File: config.mk
export PLATFORM = ihp-sg13g2
export DESIGN_NAME = ex_operand_stage
export DESIGN_NICKNAME = d
export VERILOG_FILES = /design/src/rtl/ex_operand_stage.sv
export SDC_FILE = /design/constraint.sdc
export NUM_CORES = 1
export LEC_CHECK = 0
export BUFFER_PORTS_ARGS = -buffer_cell sg13g2_buf_2
export CORE_ASPECT_RATIO = 0.9
export CORE_MARGIN = 22
export CORE_UTILIZATION = 39
export DETAILED_ROUTE_END_ITERATION = 10
export PLACE_DENSITY = 0.89
export SKIP_CTS_REPAIR_TIMING = 1
export SYNTH_ARGS = -nofsm -noshare
export SYNTH_HDL_FRONTEND = slang
export SYNTH_SLANG_ARGS = --single-unit
File: constraint.sdc
create_clock -name clk -period 1.66 [get_ports clk]
set_input_delay 0.166 -clock clk [delete_from_list [all_inputs] [get_ports clk]]
set_output_delay 0.166 -clock clk [all_outputs]
set_load 0.1 [all_outputs]
File: src/rtl/ex_operand_stage.sv
`default_nettype none
// ============================================================================
//  Module      : ex_operand_stage
//  Description : ID/EX pipeline register in front of the 32-bit ALU. It
//                captures the decoded operands, resolves EX/MEM and MEM/WB
//                forwarding, extends the immediate, and registers alu_a,
//                alu_b and alu_control behind a valid/ready handshake with
//                flush support.
//  Options     : EX_FORWARD_EN - when defined, forwarding muxes are built;
//                when undefined, operands come straight from the register
//                file and the mem_*/wb_* inputs are unused.
//  Revision    : 1.0 - initial release
// ============================================================================
module ex_operand_stage #(
    parameter int DATA_W = 32,
    parameter int REG_AW = 5,
    parameter int IMM_W  = 16
) (
    input  logic              clk,
    input  logic              rst,
    input  logic              in_valid,
    output logic              in_ready,
    input  logic [REG_AW-1:0] rs_addr,
    input  logic [REG_AW-1:0] rt_addr,
    input  logic [REG_AW-1:0] rd_addr,
    input  logic [DATA_W-1:0] rs_data,
    input  logic [DATA_W-1:0] rt_data,
    input  logic [IMM_W-1:0]  imm,
    input  logic              use_imm,
    input  logic              sign_ext,
    input  logic [1:0]        alu_op,
    input  logic              flush,
    input  logic              mem_we,
    input  logic [REG_AW-1:0] mem_waddr,
    input  logic [DATA_W-1:0] mem_wdata,
    input  logic              wb_we,
    input  logic [REG_AW-1:0] wb_waddr,
    input  logic [DATA_W-1:0] wb_wdata,
    output logic              out_valid,
    input  logic              out_ready,
    output logic [DATA_W-1:0] alu_a,
    output logic [DATA_W-1:0] alu_b,
    output logic [1:0]        alu_control,
    output logic [REG_AW-1:0] out_rd_addr
);

    localparam int c_EXT_W = DATA_W - IMM_W;

    logic              valid_q, valid_d;
    logic [DATA_W-1:0] alu_a_q, alu_a_d;
    logic [DATA_W-1:0] alu_b_q, alu_b_d;
    logic [1:0]        alu_control_q, alu_control_d;
    logic [REG_AW-1:0] rd_addr_q, rd_addr_d;

    logic [DATA_W-1:0] fwd_a;
    logic [DATA_W-1:0] fwd_b;
    logic [DATA_W-1:0] imm_ext;
    logic              accept;

    // A slot is free when it is empty or its contents leave this cycle.
    assign in_ready = !valid_q || out_ready;
    assign accept   = in_valid && in_ready;

`ifdef EX_FORWARD_EN
    // Operand forwarding: EX/MEM wins over MEM/WB; register 0 never forwards.
    always_comb begin
        fwd_a = rs_data;
        fwd_b = rt_data;
        if (rs_addr != '0 && mem_we && mem_waddr == rs_addr)
            fwd_a = mem_wdata;
        else if (rs_addr != '0 && wb_we && wb_waddr == rs_addr)
            fwd_a = wb_wdata;
        if (rt_addr != '0 && mem_we && mem_waddr == rt_addr)
            fwd_b = mem_wdata;
        else if (rt_addr != '0 && wb_we && wb_waddr == rt_addr)
            fwd_b = wb_wdata;
    end
`else
    // Without forwarding the hazard logic upstream inserts bubbles, so the
    // register-file data is used as-is and the bypass inputs are ignored.
    logic unused_bypass;
    assign fwd_a = rs_data;
    assign fwd_b = rt_data;
    assign unused_bypass = ^{mem_we, mem_waddr, mem_wdata,
                             wb_we, wb_waddr, wb_wdata};
`endif

    // Immediate widening: replicate imm MSB for signed forms, zeros otherwise.
    always_comb begin
        imm_ext = {{c_EXT_W{1'b0}}, imm};
        if (sign_ext)
            imm_ext = {{c_EXT_W{imm[IMM_W-1]}}, imm};
    end

    // Next-state: capture on an accepted, non-flushed transfer; else hold.
    always_comb begin
        valid_d       = valid_q;
        alu_a_d       = alu_a_q;
        alu_b_d       = alu_b_q;
        alu_control_d = alu_control_q;
        rd_addr_d     = rd_addr_q;

        if (flush)
            valid_d = 1'b0;
        else if (accept)
            valid_d = 1'b1;
        else if (out_ready)
            valid_d = 1'b0;

        if (accept && !flush) begin
            alu_a_d       = fwd_a;
            alu_b_d       = use_imm ? imm_ext : fwd_b;
            alu_control_d = alu_op;
            rd_addr_d     = rd_addr;
        end
    end

    // Pipeline register; reset drops any held instruction immediately.
    always_ff @(posedge clk or posedge rst) begin
        if (rst) begin
            valid_q       <= 1'b0;
            alu_a_q       <= '0;
            alu_b_q       <= '0;
            alu_control_q <= 2'b00;
            rd_addr_q     <= '0;
        end else begin
            valid_q       <= valid_d;
            alu_a_q       <= alu_a_d;
            alu_b_q       <= alu_b_d;
            alu_control_q <= alu_control_d;
            rd_addr_q     <= rd_addr_d;
        end
    end

    assign out_valid   = valid_q;
    assign alu_a       = alu_a_q;
    assign alu_b       = alu_b_q;
    assign alu_control = alu_control_q;
    assign out_rd_addr = rd_addr_q;

endmodule
`default_nettype wire

# [Yosys cells after proc, flatten, opt, wreduce, memory -nomap -nowiden]
# Index checks and enable logic that the tools add are counted.
[word_totals] in_bits=180 word_cells=16 out_inout_bits=73 ff_bits=72
[classes] reduce_logical=6 n_mux=5
[ops] op="two-way mux 32 bit" count=2
[ops] op="two-way mux 1 bit" count=3
[ops] op="nonzero test 3 bit" count=1
[ops] op="logical AND 1 bit" count=2
[ops] op="logical NOT 1 bit" count=2
[ops] op="logical OR 1 bit" count=1

# [Longest topological paths before layout]
# Gate-level depths: netlist (run 1).
[logic_depth] word_depth=5 mapped_depth=6 ltp_nobuf=3

# [Worst setup path after synthesis (run 1)]
# No wires, ideal clock.
[synth_path] kind="flip-flop to flip-flop" from="register valid_q (netlist: out_valid)" to="register alu_a_q[0] (netlist: alu_a[0])" setup_time_ns=0.120 setup_slack_ns=0.139 n_path_buf=2 arrival_time_ns=1.401 stages_incl_launch_ff=6 required_ns=1.540 cell_sequence="dfrbpq_1 > nand2b_2 > and2_2 > buf_16 > buf_16 > mux2_1"
[synth_via] elab_chain_len=4
[synth_rtl] item="start, declared" line_no="49" source="logic valid_q, valid_d;"
[synth_rtl] item="start signal, assigned" line_no="127" source="valid_q <= valid_d;"
[synth_rtl] item="logical NOT 1 bit" line_no="61" source="assign in_ready = !valid_q || out_ready;"
[synth_rtl] item="logical OR 1 bit" line_no="61"
[synth_rtl] item="via in_ready" line_no="22" source="output logic in_ready,"
[synth_rtl] item="logical AND 1 bit" line_no="62" source="assign accept = in_valid && in_ready;"
[synth_rtl] item="logical AND 1 bit" line_no="110" source="if (accept && !flush) begin"
[synth_rtl] item="end signal, assigned" line_no="128" source="alu_a_q <= alu_a_d;"
[synth_rtl] item="end, declared" line_no="50" source="logic [DATA_W-1:0] alu_a_q, alu_a_d;"
# The timed path passes the listed nets, and every way through them passes these cells.
# A chain may end at the register's enable or synchronous reset.

# [Worst setup path in the final report (run 1)]
[layout_path] from="input flush" to="register alu_a_q[15] (netlist: alu_a[15])"
[layout_via] elab_chain_len=2
[layout_rtl] item="start, declared" line_no="32" source="input logic flush,"
[layout_rtl] item="logical NOT 1 bit" line_no="110"
[layout_rtl] item="logical AND 1 bit" line_no="110"
# No other way between the ends.

==> results.txt, run 1 <==
----------------------------------------------------
[Status]
  Status ... complete, but fails checks
  Violated checks ... max-fanout violations

[Timing]
  Final count of hold timing violations ... 0
  Final Hold Slack ... 0.0276 ns
  Ratio of final minimum period to clock period ... 80.1%
  Max_slew headroom ... 89.7%
  Count of endpoints failing setup in the final report ... 0
  Number of pins with negative max-slew slack in the final report ... 0
  Setup TNS ... 0 ns
  Max-fanout violation count ... 1
  Post-layout minimum cycle time ... 1.33 ns
  Setup repair after global routing missed its margin ... false
  Final critical-path setup slack ... 0.330 ns
  Maximum clock skew at final layout ... 0.00674 ns
  Tightest Pin Transition ... 0.259 ns
  Peak Freq ... 752 MHz

[Critical path]
  Cells traversed along the worst timing path ... dlygate4sd3_1, buf_2, nor2b_1, and2_2, buf_8, buf_2, buf_1, buf_1, mux2_1
  Critical Path Slowest Stage Cell ... dlygate4sd3_1
  R2r setup slk ... 0.44 ns
  CP Launch Type ... input port
  Crit. End Element ... flop
  Arrival time of data at the critical path endpoint ... 1.54 ns
  Required time of the worst setup path ... 1.87 ns
  Largest fanout of any net on the critical path ... 8
  CP max stage delay ... 0.36 ns
  Crit Path Class ... in2reg

[Power and ir drop]
  Static leakage power ... 0.493 uW
  Cell area power density ... 744 nW/um^2
  VDD IR-drop max ... 8.93 mV

[Final layout]
  Number of standard cells in the final layout excluding fillers ... 424
  Nets@finish ... 598
  Combined area of the multi-input logic cells ... 1780 um^2
  Ant diodes ... 0
  Most frequent cells in the layout ... buf_2, mux2_1, dfrbpq_1
  Register area ... 3530 um^2
  Fin util ... 52.7%
  Total of fill cells in the finished design ... 781
  Layout area overhead ... 31.7%
  Share of layout cells above drive strength 1 ... 46.0%
  Most frequent standard cell in the layout excluding fill and tap cells ... buf_2

[Detailed routing]
  Total routed wirelength ... 13.7 mm
  DR vias ... 2281
  Post-DRT Antenna Nets ... 0
  Initial DRC Count ... 101
  Detailed-route DRC error count ... 0
  Wirelength per Cell ... 32.3 um
  Vias per cell ... 5.38
  Detailed-routing iteration count for the pre-antenna-repair pass ... 4

[Clocking]
  CTS HTree Levels ... 4
  Clock buffers created by TritonCTS ... 17
  Clock insertion delay at the later pin of the skew report ... 0.33 ns
  CTS sink cnt ... 72
  Maximum buffer depth of the clock tree ... 2
  CTS tree ... done
  Root buffer selected by CTS ... buf_4
  Clock slew at reported path FFs ... 0.03 ns

[GRT]
  Global-route usage over all layers ... 6.63%
  Overall overflow remaining after global route ... 0
  Number of global-route vias before repair ... 2548
  First-pass GRT wire length ... 19.8 mm
  Maximum number of pins on one net before global-route repair ... 17
  Initial antenna violation count ... 0

[Yosys]
  Proportion of synthesized chip area in sequential cells ... 60.4%
  Count of cell types in the netlist ... 14
  FF+latch count, synth ... 72
  Post-Syn Area per Cell ... 27.5 um^2
  Number of warning messages in the yosys log ... 1
  Number of standard cells after synthesis ... 212
  Syn Std Cell Area ... 5840 um^2
  Mapped Nets ... 392

[Die]
  Starting density of the core ... 40.0%
  Cell row count ... 30
  Die outline area ... 27700 um^2
  Top-level I/O count ... 253
  Vertical die dimension ... 160 um
  Placeable core region ... 14600 um^2
  Horizontal die dimension ... 173 um
  Number of tapcells ... 0

[Placement]
  Placed cells ... 395
  Setup slack after placement ... 0.319 ns
  Detail Placement HPWL ... 11.2 mm
  GPL Wtd Cong ... 0.608
  Count of buffers from port buffering ... 166

[Job]
  Total of max-cap violations ... 0

[Worst hold path]
  Worst min-delay path category ... in2reg

----------------------------------------------------
critical path: cells and delay by family:
kind	cells	cell delay [ns]
and+or+nand+nor	2	0.25
muxes	1	0.15
buffers and inverters	6	0.97
registers in the layout, indices dropped and copies added (netlist names):
register	count
out_rd_addr	5
alu_control	2
alu_a	32
out_valid	1
alu_b	32
worst paths after layout:
path                                   from  cells after the start        endpoint
worst min-delay path            rs_data[29]                      2       alu_a[29]
max in group asynchronous               rst                      4  out_rd_addr[4]
worst max-delay path                  flush                      9       alu_a[15]
worst max register to register    out_valid                      7       alu_a[15]
min in group asynchronous               rst                      2        alu_b[0]
worst min register to register    alu_b[12]                      1       alu_b[12]
layout make-up:
class / count / area share [%]
clock buffers: 17 / 5.10
clock inverters: 8 / 0.567
inverters: 18 / 1.27
multi-input cells: 108 / 23.1
flip-flops and latches: 72 / 45.9
repair buffers: 201 / 24.0
per-layer routing:
layer | track usage, % | routed length, um
Metal3 | 10.3 | 5870
Metal4 | 0 | 151
Metal5 | 0 | 0
Metal2 | 17.0 | 7670
through the flow:
| step | power (uW) | area [um^2] |
|---|---|---|
| final | 5720 | 7690 |
| after global routing | 5890 | 7690 |
| after CTS | 5760 | 7620 |
| after detailed placement | 4520 | 7190 |
| after global placement | 4500 | 7180 |
| after floorplan | 4150 | 5840 |
cell usage after synthesis (all sizes together):
master  count  area (um^2)
nor2b       1         9.07
inv        18         98.0
and2        1         10.9
nand2b      1         14.5
a21oi       1         9.07
buf        14          432
dfrbpq     72         3530
o21ai      16          145
mux2       87         1580
nand3       1         9.07
kinds of logic after synthesis:
kind of cell / count (synthesis) / synth area share [%]
muxes: 87 / 27.1
buffers and inverters: 32 / 9.08
DFF: 72 / 60.4
and+or+nand+nor: 4 / 0.746
AOI/OAI and AO/OA: 17 / 2.64
power breakdown:
| part | switching [uW] | internal (uW) |
|---|---|---|
| Sequential | 99.7 | 2700 |
| Combinational | 1280 | 424 |
| Clock | 482 | 739 |
| Total | 1860 | 3860 |
(Power assumes the default switching activity.)
==> inputs of run 2 (changes only) <==
PLACE_DENSITY = 0.86   (was 0.89)
clock period = 1.3 ns   (was 1.66 ns; I/O delays follow)
==> results.txt, run 2 (synthesis gave the netlist of run 1 again) <==
----------------------------------------------------
[Power and ir drop]
  Cell area power density ... 881 nW/um^2 (+18%)
  P_sw ... 2370 uW (+27%)
  Sequential group share of total power ... 48.6% (-0.3 points)
  Internal ... 5000 uW (+29%)
  Final Power ... 7370 uW (+29%)
  Part of the power in the clock network ... 20.8% (-0.6 points)
  Static leakage power ... 0.467 uW (-5.3%)
  VDD IR-drop max ... 10.6 mV (+19%)
  Portion of total power attributed to combinational logic ... 30.6% (+0.9 points)
  Switching power as a share of total power ... 32.2% (-0.34 points)

[Die]
  Top-level I/O count ... 253 (unchanged)
  Die outline area ... 27700 um^2 (unchanged)
  Cell row count ... 30 (unchanged)
  Vertical die dimension ... 160 um (unchanged)
  Starting density of the core ... 40.0% (unchanged)
  Number of tapcells ... 0 (unchanged)
  Placeable core region ... 14600 um^2 (unchanged)
  Horizontal die dimension ... 173 um (unchanged)

[Placement]
  Detail Placement HPWL ... 11.2 mm (-0.40%)
  Count of buffers from port buffering ... 166 (unchanged)
  GPL Wtd Cong ... 0.597 (-1.9%)

[Clocking]
  Maximum buffer depth of the clock tree ... 2 (unchanged)
  Clock buffers created by TritonCTS ... 17 (unchanged)
  Clock slew at reported path FFs ... 0.03 ns (about the same)
  CTS sink cnt ... 72 (unchanged)
  Root buffer selected by CTS ... buf_4
  CTS tree ... done
  Clock insertion delay at the later pin of the skew report ... 0.33 ns (about the same)
  CTS HTree Levels ... 4 (unchanged)

[Timing]
  Setup repair after global routing missed its margin ... false
  Tightest Pin Transition ... 0.233 ns (-0.0262 ns)
  Max-fanout violation count ... 1 (unchanged)
  Peak Freq ... 914 MHz
  Maximum clock skew at final layout ... 0.00306 ns (-0.00368 ns)
  Max_slew headroom ... 90.7% (+1.0 points)
  Count of endpoints failing setup in the final report ... 0 (unchanged)
  Ratio of final minimum period to clock period ... 84.2%
  Setup TNS ... 0 ns (unchanged)
  Final count of hold timing violations ... 0 (unchanged)
  Number of pins with negative max-slew slack in the final report ... 0 (unchanged)
  Post-layout minimum cycle time ... 1.09 ns

[Detailed routing]
  Post-DRT Antenna Nets ... 0 (unchanged)
  Total routed wirelength ... 14.7 mm (+7.6%)
  Initial DRC Count ... 127 (+26%)
  Detailed-route DRC error count ... 0 (unchanged)
  Vias per cell ... 5.23 (-2.7%)
  DR vias ... 2444 (+7.1%)
  Detailed-routing iteration count for the pre-antenna-repair pass ... 4 (unchanged)
  Wirelength per Cell ... 31.6 um (-2.3%)

[Critical path]
  Number of buffers and inverters on the critical path ... 4 (-2)
  Required time of the worst setup path ... 1.50 ns (-0.37 ns)
  Largest fanout of any net on the critical path ... 8 (unchanged)
  Critical Path Slowest Stage Cell ... dlygate4sd3_1
  CP Launch Type ... input port
  Crit Path Class ... in2reg
  Worst path top cell family by delay ... buffers and inverters
  Cells traversed along the worst timing path ... dlygate4sd3_1, buf_2, nor2b_1, and2_2, buf_8, buf_2, mux2_1
  Most prevalent standard cell on the critical path ... buf_2
  CP max stage delay ... 0.37 ns (about the same)
  Arrival time of data at the critical path endpoint ... 1.30 ns (-0.24 ns)
  Crit. End Element ... flop

[Final layout]
  Layout area overhead ... 43.2%
  Most frequent standard cell in the layout excluding fill and tap cells ... buf_2
  Ant diodes ... 0 (unchanged)
  Share of layout cells above drive strength 1 ... 42.2% (-3.8 points)
  Nets@finish ... 641 (+7.2%)
  Most frequent cells in the layout ... buf_2, mux2_1, dfrbpq_1

[GRT]
  Maximum number of pins on one net before global-route repair ... 17 (unchanged)
  First-pass GRT wire length ... 19.6 mm (-0.66%)
  Number of global-route vias before repair ... 2567 (+0.75%)
  Overall overflow remaining after global route ... 0 (unchanged)
  Global-route usage over all layers ... 6.57% (-0.057 points)
  Initial antenna violation count ... 0 (unchanged)

[Job]
  Total of max-cap violations ... 0 (unchanged)

[Worst hold path]
  Worst min-delay path category ... in2async

[Status]
  Violated checks ... max-fanout violations
  Status ... complete, but fails checks

----------------------------------------------------
[run 2: through the flow]
step,std cells,utilization (%),worst slack (ns),area (um^2),hold slack (ns)
after global placement,401,49.7,0.246,7250,0.248
after floorplan,212,-,0.00706,5840,0.183
after detailed placement,401,49.7,0.227,7250,0.266
after global routing,467,57.3,0.174,8360,0.0544
final,467,57.3,0.206,8360,0.0790
after CTS,426,52.7,0.287,7690,-0.0735
[run 2: final cells by class]
class	instances	area (um^2)
sequential	72	3530
multi-input combinational	108	1780
timing repair buffer	244	2510
fill	738	6230
clock inverter	8	43.5
inverter	18	99.8
clock buffer	17	392
[run 2: path summary, 6_finish.rpt]
check                       endpoint  cells past startpoint       from  slack [ns]
setup / recovery           alu_b[14]                      7      flush        0.21
hold / removal             alu_b[10]                      2        rst        0.08
setup reg to reg           alu_b[14]                      5  out_valid        0.29
hold reg to reg             alu_b[2]                      1   alu_b[2]        0.31
max in group asynchronous  alu_b[19]                      4        rst        0.87
min in group clk            alu_b[2]                      3     imm[2]        0.08
[run 2: layer usage]
layer   wire length, um  global-route usage (%)  up-vias
Metal1                -                       -     1299
Metal2             8900                    17.5     1121
Metal3             5720                    9.76       24
Metal4              114                       0        0
Metal5                0                       0        -
[run 2: power by group through the flow]
stage / registers, uW / logic, uW / clock network, uW
floorplan: 4900 / 395 / 0
global placement: 3590 / 2170 / 0
detailed placement: 3590 / 2190 / 0
CTS: 3570 / 2190 / 1570
global route: 3600 / 2330 / 1650
finish: 3580 / 2260 / 1530
==> inputs of run 3 (changes only) <==
clock period = 1.1 ns   (was 1.3 ns; I/O delays follow)
==> results.txt, run 3 (synthesis gave the netlist of run 1 again) <==
----------------------------------------------------
[Worst hold path]
  Worst hold start ... rt_data[27]
  Count of cells along the worst hold path ... 4
  Hold endpoint ... alu_b[27]
  Worst min-delay path category ... in2reg

[Power and ir drop]
  VDD IR-drop max ... 8.33 mV (-21%)
  Cell area power density ... 1040 nW/um^2 (+18%)
  Static leakage power ... 0.467 uW (about the same)

[Final layout]
  Total of fill cells in the finished design ... 731 (-0.95%)
  Register area ... 3530 um^2 (unchanged)
  Combined area of the multi-input logic cells ... 1780 um^2 (unchanged)
  Share of layout cells above drive strength 1 ... 43.4% (+1.3 points)
  Layout area overhead ... 43.5%
  Most frequent standard cell in the layout excluding fill and tap cells ... buf_2
  Ant diodes ... 0 (unchanged)
  Nets@finish ... 639 (-0.31%)
  Number of standard cells in the final layout excluding fillers ... 465 (-0.43%)
  Most frequent cells in the layout ... buf_2, mux2_1, dfrbpq_1

[Timing]
  Final count of hold timing violations ... 0 (unchanged)
  Maximum clock skew at final layout ... 0.00381 ns (+0.000750 ns)
  Post-layout minimum cycle time ... 1.04 ns
  Tightest Pin Transition ... 0.236 ns (+0.00301 ns)
  Final critical-path setup slack ... 0.0626 ns (-0.143 ns)
  Peak Freq ... 964 MHz
  Setup repair after global routing missed its margin ... false
  Count of endpoints failing setup in the final report ... 0 (unchanged)
  Ratio of final minimum period to clock period ... 94.3%
  Max_slew headroom ... 90.6% (-0.12 points)
  Max-fanout violation count ... 1 (unchanged)
  Number of pins with negative max-slew slack in the final report ... 0 (unchanged)

[Clocking]
  Clock buffers created by TritonCTS ... 17 (unchanged)
  CTS HTree Levels ... 4 (unchanged)
  CTS sink cnt ... 72 (unchanged)
  Clock insertion delay at the later pin of the skew report ... 0.33 ns (about the same)
  Root buffer selected by CTS ... buf_4
  Clock slew at reported path FFs ... 0.03 ns (about the same)
  Maximum buffer depth of the clock tree ... 2 (unchanged)
  CTS tree ... done

[Detailed routing]
  Detailed-routing iteration count for the pre-antenna-repair pass ... 4 (unchanged)
  Routed Metal2 length ... 8.46 mm (-4.9%)
  Total routed wirelength ... 14.3 mm (-3.3%)
  Metal3 routed wirelength ... 5.65 mm (-1.3%)
  Routed wl Metal4 ... 145 um (+27%)
  Post-DRT Antenna Nets ... 0 (unchanged)
  Initial DRC Count ... 111 (-13%)
  Detailed-route DRC error count ... 0 (unchanged)
  Wirelength per Cell ... 30.7 um (-2.9%)
  Vias per cell ... 5.30 (+1.2%)
  DR vias ... 2463 (+0.78%)

[Placement]
  Detail Placement HPWL ... 11.3 mm (+0.86%)
  Placed cells ... 399 (-0.50%)
  Setup slack after placement ... 0.0856 ns (-0.141 ns)
  Count of buffers from port buffering ... 166 (unchanged)
  GPL Wtd Cong ... 0.594 (-0.45%)

[GRT]
  Global-route usage over all layers ... 6.57% (about the same)
  First-pass GRT wire length ... 19.5 mm (-0.59%)
  Number of global-route vias before repair ... 2520 (-1.8%)
  Initial antenna violation count ... 0 (unchanged)
  Overall overflow remaining after global route ... 0 (unchanged)
  Maximum number of pins on one net before global-route repair ... 17 (unchanged)

[Critical path]
  Largest fanout of any net on the critical path ... 8 (unchanged)
  Worst path top cell family by delay ... buffers and inverters
  Capture point of the worst reg-to-reg path ... alu_a[0]
  Crit Path Class ... in2reg
  CP max stage delay ... 0.37 ns (about the same)
  Arrival time of data at the critical path endpoint ... 1.24 ns (-0.06 ns)
  Required time of the worst setup path ... 1.31 ns (-0.19 ns)
  Number of buffers and inverters on the critical path ... 3 (-1)
  Worst setup path start ... flush
  Crit. End Element ... flop
  Cells traversed along the worst timing path ... dlygate4sd3_1, buf_2, nor2b_1, and2_2, buf_1, mux2_1
  Critical register-to-register path startpoint ... out_valid
  CP Launch Type ... input port
  R2r setup slk ... 0.11 ns (-0.18 ns)
  Critical Path Slowest Stage Cell ... dlygate4sd3_1
  Reg2Reg Depth ... 4 (-1)

[Die]
  Placeable core region ... 14600 um^2 (unchanged)
  Die outline area ... 27700 um^2 (unchanged)
  Number of tapcells ... 0 (unchanged)
  Starting density of the core ... 40.0% (unchanged)
  Vertical die dimension ... 160 um (unchanged)
  Horizontal die dimension ... 173 um (unchanged)
  Top-level I/O count ... 253 (unchanged)
  Cell row count ... 30 (unchanged)

[Status]
  Violated checks ... max-fanout violations
  Status ... complete, but fails checks

[Job]
  Total of max-cap violations ... 0 (unchanged)

----------------------------------------------------
run 3: cell types whose count changed in the layout (fill, tap and decap cells not counted):
cell and delta:
buf_4 +1, buf_2 +3, buf_8 +1, buf_1 -7
run 3: cell type report:
type	instances	area share (%)
timing repair buffer	242	30.2
multi-input combinational	108	21.2
inverter	18	1.19
sequential	72	42.2
clock buffer	17	4.68
clock inverter	8	0.520
run 3: per-layer routing:
| layer | global-route usage [%] | vias up | share of wire [%] |
|---|---|---|---|
| Metal3 | 9.72 | 24 | 40 |
| Metal2 | 17.5 | 1149 | 59 |
| Metal5 | 0 | - | 0 |
| Metal4 | 0 | 0 | 1.0 |
| Metal1 | - | 1290 | - |
run 3: tightest hold or removal path, cell delays in order:
cell	delay, ns
buf_2	0.06
inv_1	0.03
o21ai_1	0.05
mux2_1	0.11
run 3: worst max-delay path by stage:
stage,to,slack [ns],depth (start not counted)
finish,alu_a[0],0.06,6
global route,alu_a[0],0.01,6
CTS,alu_a[0],0.12,4
detailed placement,alu_a[0],0.09,5
global placement,alu_b[12],0.1,5
floorplan,alu_a[0],-0.19,5
run 3: report_power, final:
| group | internal [uW] | switching, uW |
|---|---|---|
| combinational | 722 | 1950 |
| clock | 1120 | 684 |
| sequential | 4080 | 154 |
run 3: through the flow:
step | total power [uW] | area (um^2) | hold slack, ns | setup TNS [ns] | utilization, %
6_report | 8700 | 8370 | 0.0618 | 0 | 57.4
4_1_cts | 8670 | 7700 | -0.112 | 0 | 52.8
3_3_place_gp | 6800 | 7270 | 0.231 | 0 | 49.8
5_1_grt | 8960 | 8370 | 0.0423 | 0 | 57.4
3_5_place_dp | 6840 | 7270 | 0.232 | 0 | 49.8
2_1_floorplan | 6260 | 5840 | 0.163 | -13.64 | -
